==> config.mk <==
export PLATFORM = asap7
export DESIGN_NAME = counter_sequencer
export DESIGN_NICKNAME = d
export VERILOG_FILES = /design/src/rtl/counter_sequencer.sv
export SDC_FILE = /design/constraint.sdc
export NUM_CORES = 1
export LEC_CHECK = 0
export ABC_AREA = 1
export BUFFER_PORTS_ARGS = -buffer_cell BUFx2_ASAP7_75t_R
export CAP_MARGIN = 5
export CORE_UTILIZATION = 41
export CORNER = WC
export CTS_BUF_LIST = BUFx16f_ASAP7_75t_R
export DETAILED_ROUTE_END_ITERATION = 16
export MAX_ROUTING_LAYER = M5
export SETUP_SLACK_MARGIN = 40.0
export SLEW_MARGIN = 20
export SYNTH_ARGS = -nofsm -noshare
export SYNTH_HDL_FRONTEND = slang
export SYNTH_SLANG_ARGS = --single-unit
==> constraint.sdc <==
# times in ps, capacitances in fF
create_clock -name clk -period 500 [get_ports clk]
set_input_delay 50 -clock clk [delete_from_list [all_inputs] [get_ports clk]]
set_output_delay 50 -clock clk [all_outputs]
set_load 2 [all_outputs]
==> src/rtl/counter_sequencer.sv <==
// Sequencer for one external up/down counter: drives its rst/select from
// registered state and watches its count to produce triangle or sawtooth runs.
// Optional feature: define COUNTER_SEQ_WATCHDOG_EN to add a shadow model of the
// counter that flags divergence on err and aborts the run.
module counter_sequencer #(
  parameter int unsigned BITS  = 4,
  parameter int unsigned CYC_W = 4
) (
  input  logic             clk,
  input  logic             rst,
  input  logic             start,
  input  logic             stop,
  input  logic             mode,
  input  logic [BITS-1:0]  top_i,
  input  logic [CYC_W-1:0] cycles_i,
  input  logic [BITS-1:0]  cnt_count,
  output logic             cnt_rst,
  output logic             cnt_select,
  output logic             busy,
  output logic             done,
  output logic [CYC_W-1:0] period_cnt,
  output logic             err
);

  localparam logic [BITS-1:0]  CntOne = BITS'(1);
  localparam logic [CYC_W-1:0] CycOne = CYC_W'(1);

  typedef enum logic [1:0] {StIdle, StUp, StDown, StClr} state_e;

  state_e             state_q, state_d;
  logic               mode_q;
  logic [BITS-1:0]    top_q;
  logic [CYC_W-1:0]   cycles_q;
  logic [CYC_W-1:0]   period_q, period_d;
  logic               done_d;
  logic               err_q, err_d;
  logic               accept;
  logic               end_period;
  logic               wd_trip;

`ifdef COUNTER_SEQ_WATCHDOG_EN
  logic [BITS-1:0] shadow_q, shadow_d;

  // Shadow copy of the counter, stepped by the same registered controls it sees.
  always_comb begin
    shadow_d = shadow_q;
    if (cnt_rst)         shadow_d = '0;
    else if (cnt_select) shadow_d = shadow_q + CntOne;
    else                 shadow_d = shadow_q - CntOne;
  end

  // Shadow register update.
  always_ff @(posedge clk) begin
    if (rst) shadow_q <= '0;
    else     shadow_q <= shadow_d;
  end

  assign wd_trip = busy && (cnt_count != shadow_q);
`else
  assign wd_trip = 1'b0;
`endif

  // Next-state, period counting and abort priority (stop over watchdog over normal flow).
  always_comb begin
    state_d    = state_q;
    period_d   = period_q;
    done_d     = 1'b0;
    err_d      = err_q;
    end_period = 1'b0;
    accept     = 1'b0;

    unique case (state_q)
      StIdle: begin
        if (start && !stop && (top_i != '0)) begin
          accept   = 1'b1;
          state_d  = StUp;
          period_d = '0;
          err_d    = 1'b0;
        end
      end
      // Turn around one count early so the counter peaks exactly at top.
      StUp: begin
        if (cnt_count == top_q - CntOne) state_d = mode_q ? StClr : StDown;
      end
      StDown: begin
        if (cnt_count == CntOne) end_period = 1'b1;
      end
      StClr: end_period = 1'b1;
      default: state_d = StIdle;
    endcase

    if (end_period) begin
      period_d = period_q + CycOne;
      if ((cycles_q != '0) && (period_d == cycles_q)) begin
        state_d = StIdle;
        done_d  = 1'b1;
      end else begin
        state_d = StUp;
      end
    end

    if (wd_trip) begin
      state_d  = StIdle;
      done_d   = 1'b0;
      period_d = period_q;
      err_d    = 1'b1;
    end

    if (stop && (state_q != StIdle)) begin
      state_d  = StIdle;
      done_d   = 1'b0;
      period_d = period_q;
    end
  end

  // State, latched run parameters and registered outputs decoded from the next state.
  always_ff @(posedge clk) begin
    if (rst) begin
      state_q    <= StIdle;
      mode_q     <= 1'b0;
      top_q      <= '0;
      cycles_q   <= '0;
      period_q   <= '0;
      err_q      <= 1'b0;
      done       <= 1'b0;
      cnt_rst    <= 1'b1;
      cnt_select <= 1'b0;
      busy       <= 1'b0;
    end else begin
      state_q    <= state_d;
      period_q   <= period_d;
      err_q      <= err_d;
      done       <= done_d;
      cnt_rst    <= (state_d == StIdle) || (state_d == StClr);
      cnt_select <= (state_d == StUp);
      busy       <= (state_d != StIdle);
      if (accept) begin
        mode_q   <= mode;
        top_q    <= top_i;
        cycles_q <= cycles_i;
      end
    end
  end

  assign period_cnt = period_q;
  assign err        = err_q;

endmodule

==> results.env, run 1 <==
DESIGN.DIE.AREA_UM2=83.4
START_UTIL=0.420
DRTANTENNAVIOLNETS=0
SETUP_VIOL=0
PLACE.PORT_BUFFERS=24
WORST_HOLD_CLASS='primary input to flip-flop'
FMAX_MHz=2390
PLACE_CONGESTION=0.529
DESIGN_AREA_UM2=24.4
NETS=217
FRACTION_OF_LAYOUT_INSTANCES_USING_A_DRIVE_STRENGTH_ABOVE_1=0.322
TRANSITION_TIME_AT_THE_PIN_WITH_THE_LEAST_SLEW_MARGIN_PS=141
FLOORPLAN.CORE_AREA_UM2=49.7
SYNTHESIS.INSTANCES=178
DIE_W_UM=9.13
FINALCRITICALPERIOD_PS=418
ENDPOINT_KIND='flip-flop'
MAX_SLEW_MARGIN=0.558
TIMING.FINAL.MAX_SLEW_VIOLATIONS=0
POST-LAYOUT-TOTAL-POWER_mW=0.113
CTS-ROOT-BUF='BUFx16f_ASAP7_75t_R'
PLACED_INSTANCES=247
POSTSYNTHAREAPERCELL_UM2=0.117
GRT_FIRST_PASS_WIRELENGTH_UM=587
GRT_START_MAX_NET_PINS=12
SYNTH.NET_COUNT=195
CLK_PIN_SLEW_WORST_PATHS_PS=14
POSTCTSRESIZEDCELLS=0
DRT_ITER0_DRC=33
SYNTH_CELL_TYPES=29
SYNTH.YOSYS.SEQ_AREA_SHARE=0.266
PLACE.DETAILED.HPWL_UM=291
M3_WIRELENGTH_UM=163
PLACEMENTROWS=26
CTS.HTREE.LEVELS=1
ROUTED_VIA_DENSITY=5.35
AREA_DELTA_SYNTH_FINAL_PCT=16.8
SYN_AREA_UM2=20.9
CTS_HOLD_BUF=0
SYNTH-WARNING-COUNT=1
DIEHEIGHT_UM=9.13
DETAIL_ROUTE.WL_PER_CELL_UM=1.34
CP-START-KIND='flip-flop'
ROUTED_WIRELENGTH_UM=337
TOTAL_PLACED_INSTANCE_AREA_UM2=23.4
GLOBALROUTETOTALUTIL=0.0690
FINISH.CELL_COUNT_WITHOUT_FILLERS=251
OUTCOME='completed'
GLOBAL_ROUTE.OVERFLOW_TOTAL=0
WL_M2_UM=145
WORST_IR_DROP_VDD_mV=2.60
NUMBER_OF_GLOBAL_ROUTE_VIAS_BEFORE_REPAIR=1347
FIRST_PASS_ITERS=2
POST-ROUTE-DRC-COUNT=0
CTSLONGESTPATHBUFFERS=2
CLASSIFICATION_OF_THE_WORST_SETUP_PATH='flip-flop to flip-flop'
LEAK_PWR_nW=290
POSTSYNTHREGISTERBITS=19
CTS_MADE_BUFFERS=3
MAX-CAP-VIOLATIONS=0
CLOCK_TREE_FROM_TRITONCTS='done'
CRIT_FANOUT=7
VIAS=1342
FRACTION_OF_THE_CYCLE_THE_FINAL_WORST_PATH_NEEDS=0.835
WL_M4_UM=18
HOLD_VIOL_FINAL=0
TIMING.CLOCK.SKEW_PS=1.59
CTS_SINKS=19
N_ANTENNA_CELL=0
TOTALNEGATIVESETUPSLACK_PS=0
BOUNDARYPINS=26
CRITPATHREQUIREDTIME_PS=530
POWER_DENSITY_nW_PER_UM2=4640
CP.ARRIVAL_PS=448
POST-CTS-SETUP-BUFFERS=0
WORSTSKEWPAIRLATENCY_PS=49
GRT_SETUP_UNREPAIRED='no'
## kinds of logic after synthesis
group,share of synthesized area
simple gates,0.313
compound gates,0.232
buf+inv,0.116
flops,0.266
xor+xnor,0.0713
other cells,0.00210
## through the flow
| step | worst slack (ps) | hold slack [ps] | util |
|---|---|---|---|
| floorplan | 121 | 43.0 | - |
| global placement | 86.7 | 85.1 | 0.470 |
| detailed placement | 78.3 | 87.0 | 0.470 |
| CTS | 81.0 | 33.1 | 0.491 |
| global route | 60.7 | 36.3 | 0.491 |
| finish | 82.4 | 34.1 | 0.491 |
## registers in the layout, summed over array words and instances (netlist names)
| name | cells |
|---|---|
| mode_q | 1 |
| busy | 1 |
| state_q | 2 |
| cnt_rst | 1 |
| done | 1 |
| cnt_select | 1 |
| top_q | 4 |
| cycles_q | 4 |
| period_cnt | 4 |
## routing by layer
layer,GRT usage,vias to the layer above,part of all wire
M3,0.104,44,0.48
M7,-,-,0
M2,0.117,704,0.43
M5,0.0145,0,0.030
M1,-,582,-
M4,0.0220,12,0.053
M6,-,0,0
## cell usage in the layout (no fill, tap or decap), types with 2 or more instances in the layout
cell type,count
AOI21x1_ASAP7_75t_R,13
NOR2x2_ASAP7_75t_R,2
AND3x1_ASAP7_75t_R,2
OA21x2_ASAP7_75t_R,16
XOR2x1_ASAP7_75t_R,2
NOR3x1_ASAP7_75t_R,2
NOR2x1_ASAP7_75t_R,20
NAND2x1_ASAP7_75t_R,26
OAI21x1_ASAP7_75t_R,9
AO21x1_ASAP7_75t_R,4
XNOR2x2_ASAP7_75t_R,2
DFFHQNx1_ASAP7_75t_R,19
INVx1_ASAP7_75t_R,29
BUFx16f_ASAP7_75t_R,3
AND2x4_ASAP7_75t_R,2
XOR2x2_ASAP7_75t_R,4
BUFx2_ASAP7_75t_R,24
NAND3x1_ASAP7_75t_R,5
INVx2_ASAP7_75t_R,6
## synth_stat cells
master	instances	area (um^2)
OAI21x1_ASAP7_75t_R	9	1.05
BUFx6f_ASAP7_75t_R	3	0.437
OA211x2_ASAP7_75t_R	1	0.117
AND3x1_ASAP7_75t_R	2	0.175
NAND3x1_ASAP7_75t_R	5	0.802
NAND3x2_ASAP7_75t_R	1	0.292
AND2x4_ASAP7_75t_R	2	0.292
NAND2x2_ASAP7_75t_R	1	0.146
TIELOx1_ASAP7_75t_R	1	0.0437
AOI211x1_ASAP7_75t_R	1	0.175
NOR2x2_ASAP7_75t_R	2	0.292
XOR2x2_ASAP7_75t_R	4	0.642
INVx3_ASAP7_75t_R	1	0.0729
BUFx4f_ASAP7_75t_R	1	0.117
NOR3x1_ASAP7_75t_R	2	0.321
NOR2x1_ASAP7_75t_R	20	1.75
DFFHQNx1_ASAP7_75t_R	19	5.54
AOI21x1_ASAP7_75t_R	13	1.52
XNOR2x1_ASAP7_75t_R	1	0.175
AND4x1_ASAP7_75t_R	1	0.102
BUFx2_ASAP7_75t_R	3	0.219
NAND2x1_ASAP7_75t_R	26	2.27
INVx2_ASAP7_75t_R	6	0.350
AO21x1_ASAP7_75t_R	4	0.350
OA21x2_ASAP7_75t_R	16	1.63
XOR2x1_ASAP7_75t_R	2	0.350
XNOR2x2_ASAP7_75t_R	2	0.321
INVx1_ASAP7_75t_R	28	1.22
AND2x2_ASAP7_75t_R	1	0.0875
## worst paths after layout
kind / start / to / slack, ps / cells after the start
max: period_cnt[0] / busy / 82 / 8
min: rst / period_cnt[1] / 34 / 2
max reg2reg: period_cnt[0] / busy / 82 / 8
min reg2reg: top_q[3] / top_q[3] / 86 / 1
## report_power, final
group	internal, mW	switching (mW)
Combinational	0.0120	0.0130
Sequential	0.0389	0.00282
Clock	0.0327	0.0133
## layout make-up
cell class	instances	area, um^2
inverter	35	1.65
clock buffer	3	0.962
tap	52	1.52
fill	272	25.3
tie	1	0.0437
sequential	19	5.54
timing repair buffer	24	1.75
multi-input combinational	116	12.9
clock inverter	1	0.0437
## critical path, cell delays in order, from the launching register on
cell and delay [ps]:
DFFHQNx1_ASAP7_75t_R 132, NOR3x1_ASAP7_75t_R 72, NOR2x1_ASAP7_75t_R 48, OAI21x1_ASAP7_75t_R 23
NAND2x1_ASAP7_75t_R 28, OAI21x1_ASAP7_75t_R 19, AOI21x1_ASAP7_75t_R 38, INVx3_ASAP7_75t_R 20
NAND2x1_ASAP7_75t_R 17
Power figures use the tool's default switching activity.
==> run 2, diff against run 1 <==
clock period = 420 ps   (was 500 ps; I/O delays follow)
==> run 2 against run 1 <==
Critical endpoint is now cnt_rst. Flip-flop and latch count unchanged. Total power increased by 21%. Clock skew increased by 0.30 ps. Die area unchanged. Utilization increased by 3.2 points. Register-to-register slack got worse by 40 ps. Non-clock buffer count increased by 12. Highest routed layer unchanged. Routed wire length increased by 0.59%.
==> results.env, run 2 (synthesized netlist as in run 1, its figures left out) <==
CTS_SINKS=19  # unchanged
WORSTHOLDPATHCELLS=2  # unchanged
TRANSITION_TIME_AT_THE_PIN_WITH_THE_LEAST_SLEW_MARGIN_PS=128  # was 141 ps
START_UTIL=0.420  # unchanged
ROUTED_WIRELENGTH_UM=339  # was 337 um
LAYOUT.CORE_UTILIZATION=0.522  # was 0.491
GRT_START_MAX_NET_PINS=12  # unchanged
GRT_FIRST_PASS_WIRELENGTH_UM=583  # was 587 um
FILLER_CELL_COUNT=278  # was 272
DRTANTENNAVIOLNETS=0  # unchanged
REGTOREGSTARTPOINT='top_q[1]'  # was period_cnt[0]
R2R_SETUP_SLACK_PS=43  # was 82 ps
CLOCK_TREE_FROM_TRITONCTS='done'  # unchanged
ROUTED_VIA_DENSITY=5.29  # was 5.35
WORSTSKEWPAIRLATENCY_PS=50  # was 49 ps
DETAIL_ROUTE.WL_PER_CELL_UM=1.29  # was 1.34 um
FIRST_PASS_ITERS=3  # was 2
PATH_CELLS='INVx2 > NAND2x1 > AOI21x1 > NOR2x1 > NOR2x1 > NAND2x1 > AOI21x1 > BUFx6f > OAI21x1 > OAI21x1'  # was NOR3x1 > NOR2x1 > OAI21x1 > NAND2x1 > OAI21x1 > AOI21x1 > INVx3 > NAND2x1
CRITICAL_PATH_BUF_INV_COUNT=2  # was 1
DIEHEIGHT_UM=9.13  # unchanged
TOTALNEGATIVESETUPSLACK_PS=0  # unchanged
FRACTION_OF_THE_CYCLE_THE_FINAL_WORST_PATH_NEEDS=0.898  # was 0.835
CLK_PIN_SLEW_WORST_PATHS_PS=14  # about the same
CTS-ROOT-BUF='BUFx16f_ASAP7_75t_R'  # unchanged
HOLD_WS_PS=25.3  # was 34.1 ps
GLOBAL_ROUTE.OVERFLOW_TOTAL=0  # unchanged
WL_M2_UM=149  # was 145 um
GLOBALROUTETOTALUTIL=0.0685  # was 0.0690
AREA_DELTA_SYNTH_FINAL_PCT=24.3  # was 16.8%
VIAS=1391  # was 1342
MAX_SLEW_MARGIN=0.599  # was 0.558
WL_M4_UM=16  # was 18 um
WORST_HOLD_CLASS='primary input to flip-flop'  # unchanged
BOUNDARYPINS=26  # unchanged
POWER_DENSITY_nW_PER_UM2=5260  # was 4640 nW/um^2
M3_WIRELENGTH_UM=158  # was 163 um
SETUP_VIOL=0  # unchanged
CTS_MADE_BUFFERS=3  # unchanged
MOST_COMMON_CELL_AFTER_LAYOUT_FILL_AND_TAPS_ASIDE='BUFx2_ASAP7_75t_R'  # was INVx1_ASAP7_75t_R
MIN-DELAY-START='rst'  # unchanged
NUMBER_OF_GLOBAL_ROUTE_VIAS_BEFORE_REPAIR=1419  # was 1347
CP-START-KIND='flip-flop'  # unchanged
MAX-CAP-VIOLATIONS=0  # unchanged
TIMING.CLOCK.SKEW_PS=1.89  # was 1.59 ps
GRT_SETUP_UNREPAIRED='yes'  # was no
MULTI_INPUT_COMB_AREA_UM2=13.2  # was 12.9 um^2
FINISH.CELL_COUNT_WITHOUT_FILLERS=263  # was 251
PLACEMENTROWS=26  # unchanged
DESIGN_AREA_UM2=25.9  # was 24.4 um^2
PLACE.DETAILED.HPWL_UM=291  # about the same
REG2REGPATHDEPTH=10  # was 8
CPMAXSTAGEDELAYCELL='DFFHQNx2_ASAP7_75t_R'  # was DFFHQNx1_ASAP7_75t_R
REGAREA_UM2=5.58  # was 5.54 um^2
FMAX_MHz=2650  # was 2390 MHz
LEAK_PWR_nW=332  # was 290 nW
ENDPOINT_KIND='flip-flop'  # unchanged
CP.ARRIVAL_PS=405  # was 448 ps
HOLD_VIOL_FINAL=0  # unchanged
FINALCRITICALPERIOD_PS=377  # was 418 ps
DESIGN.DIE.AREA_UM2=83.4  # unchanged
CRIT_FANOUT=6  # was 7
CTSLONGESTPATHBUFFERS=2  # unchanged
FINAL_CELL_MIX='BUFx2_ASAP7_75t_R, INVx1_ASAP7_75t_R, NAND2x1_ASAP7_75t_R, NOR2x1_ASAP7_75t_R'  # was INVx1_ASAP7_75t_R, NAND2x1_ASAP7_75t_R, BUFx2_ASAP7_75t_R, NOR2x1_ASAP7_75t_R, DFFHQNx1_ASAP7_75t_R
HOLD_END='period_cnt[1]'  # unchanged
FLOORPLAN.CORE_AREA_UM2=49.7  # unchanged
ENDPOINT_OF_THE_WORST_SLACK_REG_TO_REG_TIMING_PATH='cnt_rst'  # was busy
DIE_W_UM=9.13  # unchanged
PLACE.PORT_BUFFERS=24  # unchanged
WORST_IR_DROP_VDD_mV=2.68  # was 2.60 mV
DRT_ITER0_DRC=6  # was 33
PLACED_INSTANCES=251  # was 247
FRACTION_OF_LAYOUT_INSTANCES_USING_A_DRIVE_STRENGTH_ABOVE_1=0.398  # was 0.322
NETS=229  # was 217
CLASSIFICATION_OF_THE_WORST_SETUP_PATH='flip-flop to flip-flop'  # unchanged
POST-ROUTE-DRC-COUNT=0  # unchanged
CRITICAL-PATH-TOP-DELAY-FAMILY='flip-flops'  # was simple AND/OR/NAND/NOR gates
CRITPATHREQUIREDTIME_PS=448  # was 530 ps
N_ANTENNA_CELL=0  # unchanged
TIMING.FINAL.MAX_SLEW_VIOLATIONS=0  # unchanged
OUTCOME='completed'  # unchanged
PLACE_CONGESTION=0.563  # was 0.529
TOTAL_PLACED_INSTANCE_AREA_UM2=23.6  # was 23.4 um^2
CTS.HTREE.LEVELS=1  # unchanged
DELAY_OF_THE_SLOWEST_CELL_ON_THE_WORST_PATH_PS=121  # was 132 ps
[run 2: worst reg2reg max path, delay by kind of cell, from the launching register on]
family	cells	stage delay [ps]
simple gates	4	85
flops	1	121
buf+inv	2	65
compound gates	4	84
[run 2: worst max-delay path by stage]
stage | startpoint | to | cells past startpoint
6_report | top_q[1] | cnt_rst | 10
5_1_grt | top_q[1] | cnt_rst | 9
4_1_cts | period_cnt[0] | busy | 10
3_5_place_dp | period_cnt[0] | busy | 10
3_3_place_gp | top_q[1] | busy | 10
2_1_floorplan | period_cnt[1] | busy | 8
[run 2: area by class of cell]
cell class / instances / share of cell area
sequential: 19 / 0.215
tie: 1 / 0.00169
multi-input combinational: 116 / 0.508
inverter: 35 / 0.0658
tap: 52 / 0.0585
timing repair buffer: 36 / 0.112
clock buffer: 3 / 0.0371
clock inverter: 1 / 0.00169
[run 2: timing repair]
| action | in CTS | in global routing |
|---|---|---|
| setup endpoints to repair | 4 | 3 |
| hold buffers | 0 | 0 |
| endpoints found under the hold margin | 0 | 0 |
| pin swaps | 9 | 2 |
| setup buffers | 7 | 1 |
| gates resized for setup | 9 | 6 |
[run 2: layer usage]
metal,up-vias,share of wire,track usage
M7,-,0,-
M6,0,0,-
M5,0,0.041,0.0185
M4,15,0.047,0.0148
M3,44,0.47,0.103
M2,726,0.44,0.119
M1,606,-,-
[run 2: metrics by stage]
step | total power, mW | worst slack (ps)
after floorplan | 0.0764 | 41.2
after global placement | 0.0807 | 24.7
after detailed placement | 0.0811 | 17.3
after CTS | 0.138 | 40.0
after global routing | 0.140 | 25.2
final | 0.136 | 42.7
[run 2: report_power, final]
part,switching [mW],internal [mW]
Clock,0.0156,0.0389
Combinational,0.0162,0.0157
Sequential,0.00313,0.0465
==> run 3, diff against run 2 <==
CORE_ASPECT_RATIO = 1.2   (was unset)
==> run 3 against run 2 <==
Utilization grew 0.45 points. Critical path depth shrank 2. Clock power grew 1%. Clock skew is essentially flat. Setup slack lost 3.1 ps. Count of clock-buffer cells in the layout is the same. Die area grew 0.15%. Critical endpoint is now busy.
==> results.env, run 3 (synthesized netlist as in run 1, its figures left out) <==
OUTCOME='completed'  # unchanged
GLOBALROUTETOTALUTIL=0.0732  # was 0.0685
FMAX_MHz=2630  # was 2650 MHz
CTS_SINKS=19  # unchanged
WORSTSKEWPAIRLATENCY_PS=50  # about the same
CLOCK_TREE_FROM_TRITONCTS='done'  # unchanged
DIE_W_UM=8.51  # was 9.13 um
PLACED_INSTANCES=255  # was 251
DRT_ITER0_DRC=13  # was 6
TIMING.CLOCK.SKEW_PS=1.85  # was 1.89 ps
POST-LAYOUT-TOTAL-POWER_mW=0.137  # was 0.136 mW
AREA_DELTA_SYNTH_FINAL_PCT=23.7  # was 24.3%
CTSLONGESTPATHBUFFERS=2  # unchanged
BOUNDARYPINS=26  # unchanged
ENDPOINT_KIND='flip-flop'  # unchanged
LAYOUT.CORE_UTILIZATION=0.527  # was 0.522
HOLD_VIOL_FINAL=0  # unchanged
CP-START-KIND='flip-flop'  # unchanged
WORST_IR_DROP_VDD_mV=1.70  # was 2.68 mV
CP.ARRIVAL_PS=411  # was 405 ps
GRT_FIRST_PASS_WIRELENGTH_UM=589  # was 583 um
NUMBER_OF_GLOBAL_ROUTE_VIAS_BEFORE_REPAIR=1447  # was 1419
PRE_CTS_SETUP_SLACK_PS=19.8  # was 17.3 ps
N_ANTENNA_CELL=0  # unchanged
CRIT_PATH_FREQUENT_CELL='NAND2x1_ASAP7_75t_R'
MAX-CAP-VIOLATIONS=0  # unchanged
FIN_WS_PS=39.6  # was 42.7 ps
PLACEMENTROWS=28  # was 26
CTS.HTREE.LEVELS=1  # unchanged
PLACE_CONGESTION=0.552  # was 0.563
FINISH.CELL_COUNT_WITHOUT_FILLERS=268  # was 263
DIEHEIGHT_UM=9.81  # was 9.13 um
FINAL_CELL_MIX='BUFx2_ASAP7_75t_R, INVx1_ASAP7_75t_R, NAND2x1_ASAP7_75t_R, NOR2x1_ASAP7_75t_R, DFFHQNx1_ASAP7_75t_R'  # was BUFx2_ASAP7_75t_R, INVx1_ASAP7_75t_R, NAND2x1_ASAP7_75t_R, NOR2x1_ASAP7_75t_R
MAX_SLEW_MARGIN=0.609  # was 0.599
FIRST_PASS_ITERS=2  # was 3
SETUP_VIOL=0  # unchanged
TRANSITION_TIME_AT_THE_PIN_WITH_THE_LEAST_SLEW_MARGIN_PS=125  # was 128 ps
START_UTIL=0.426  # was 0.420
CLASSIFICATION_OF_THE_WORST_SETUP_PATH='flip-flop to flip-flop'  # unchanged
MOST_COMMON_CELL_AFTER_LAYOUT_FILL_AND_TAPS_ASIDE='BUFx2_ASAP7_75t_R'  # unchanged
CTS_MADE_BUFFERS=3  # unchanged
WORSTHOLDPATHCELLS=2  # unchanged
LEAK_PWR_nW=319  # was 332 nW
CRITPATHREQUIREDTIME_PS=450  # was 448 ps
PLACE.PORT_BUFFERS=24  # unchanged
CTS-ROOT-BUF='BUFx16f_ASAP7_75t_R'  # unchanged
FLOORPLAN.CORE_AREA_UM2=49.0  # was 49.7 um^2
GRT_SETUP_UNREPAIRED='yes'  # unchanged
PATH_CELLS='NAND3x2 > NAND2x1 > XNOR2x1 > NAND2x1 > OAI21x1 > AOI21x1 > INVx3 > NAND2x1'  # was INVx2 > NAND2x1 > AOI21x1 > NOR2x1 > NOR2x1 > NAND2x1 > AOI21x1 > BUFx6f > OAI21x1 > OAI21x1
TIMING.FINAL.MAX_SLEW_VIOLATIONS=0  # unchanged
POWER_DENSITY_nW_PER_UM2=5320  # was 5260 nW/um^2
CRIT_FANOUT=6  # unchanged
CTS_HOLD_BUF=0  # unchanged
WORST_HOLD_CLASS='primary input to flip-flop'  # unchanged
FRACTION_OF_LAYOUT_INSTANCES_USING_A_DRIVE_STRENGTH_ABOVE_1=0.392  # was 0.398
PLACE.DETAILED.HPWL_UM=294  # was 291 um
DETAIL_ROUTE.WL_PER_CELL_UM=1.33  # was 1.29 um
FRACTION_OF_THE_CYCLE_THE_FINAL_WORST_PATH_NEEDS=0.906  # was 0.898
PATH_DEPTH=8  # was 10
ROUTED_VIA_DENSITY=5.29  # about the same
REG2REGPATHDEPTH=8  # was 10
DRTANTENNAVIOLNETS=0  # unchanged
GRT_START_MAX_NET_PINS=12  # unchanged
CPMAXSTAGEDELAYCELL='DFFHQNx2_ASAP7_75t_R'  # unchanged
NETS=230  # was 229
VIAS=1418  # was 1391
POST-ROUTE-DRC-COUNT=0  # unchanged
CRITICAL_PATH_BUF_INV_COUNT=1  # was 2
TOTALNEGATIVESETUPSLACK_PS=0  # unchanged
GLOBAL_ROUTE.OVERFLOW_TOTAL=0  # unchanged
CLK_PIN_SLEW_WORST_PATHS_PS=14  # about the same
DELAY_OF_THE_SLOWEST_CELL_ON_THE_WORST_PATH_PS=119  # was 121 ps
DESIGN.DIE.AREA_UM2=83.5  # was 83.4 um^2
ROUTED_WIRELENGTH_UM=356  # was 339 um
CRITICAL-PATH-TOP-DELAY-FAMILY='simple AND/OR/NAND/NOR gates'  # was flip-flops
FINALCRITICALPERIOD_PS=380  # was 377 ps
==> run 3: cell count changes in the layout (fill, tap and decap cells not counted) <==
| cell | previous run | this run |
|---|---|---|
| BUFx3_ASAP7_75t_R | 0 | 4 |
| INVx2_ASAP7_75t_R | 6 | 8 |
| INVx5_ASAP7_75t_R | 1 | 0 |
| NOR2x2_ASAP7_75t_R | 4 | 2 |
| BUFx6f_ASAP7_75t_R | 4 | 1 |
| INVx1_ASAP7_75t_R | 28 | 27 |
| DFFHQNx2_ASAP7_75t_R | 3 | 2 |
| DFFHQNx1_ASAP7_75t_R | 16 | 17 |
| NOR2x1_ASAP7_75t_R | 18 | 20 |
==> run 3: stage by stage <==
stage	hold WS (ps)	cell area (um^2)
2_1_floorplan	35.0	20.9
3_3_place_gp	79.2	23.8
3_5_place_dp	78.4	23.8
4_1_cts	24.0	25.3
5_1_grt	25.0	25.8
6_report	23.3	25.8
==> run 3: layout make-up <==
class                      count  area [um^2]
multi-input combinational    116         13.0
sequential                    19         5.57
inverter                      35         1.68
timing repair buffer          37         2.83
tie                            1       0.0437
tap                           56         1.63
clock buffer                   3        0.962
clock inverter                 1       0.0437
fill                         274         23.2
==> run 3: worst paths after layout <==
kind,startpoint,slack (ps),to
worst max register to register,top_q[1],40,busy
worst min-delay path,rst,23,period_cnt[1]
worst min register to register,top_q[3],83,top_q[3]
worst max-delay path,top_q[1],40,busy
==> run 3: what timing repair did <==
item	4_1_cts	5_1_grt
setup endpoints to repair	4	3
gates cloned	0	0
setup buffers	5	4
gates resized for setup	5	2
pin swaps	6	7
==> run 3: power by group <==
part	internal [mW]	switching, mW	leakage, nW
combinational	0.0159	0.0163	245
clock	0.0390	0.0163	21.6
sequential	0.0464	0.00319	52.3
==> run 3: layer usage <==
metal / track usage / part of all wire / vias to the layer above / routed length, um
M7: - / 0 / - / 0
M6: - / 0 / 0 / 0
M5: 0.0264 / 0.053 / 0 / 19
M1: - / - / 609 / -
M4: 0.0166 / 0.053 / 19 / 19
M2: 0.100 / 0.34 / 746 / 122
M3: 0.127 / 0.55 / 44 / 195
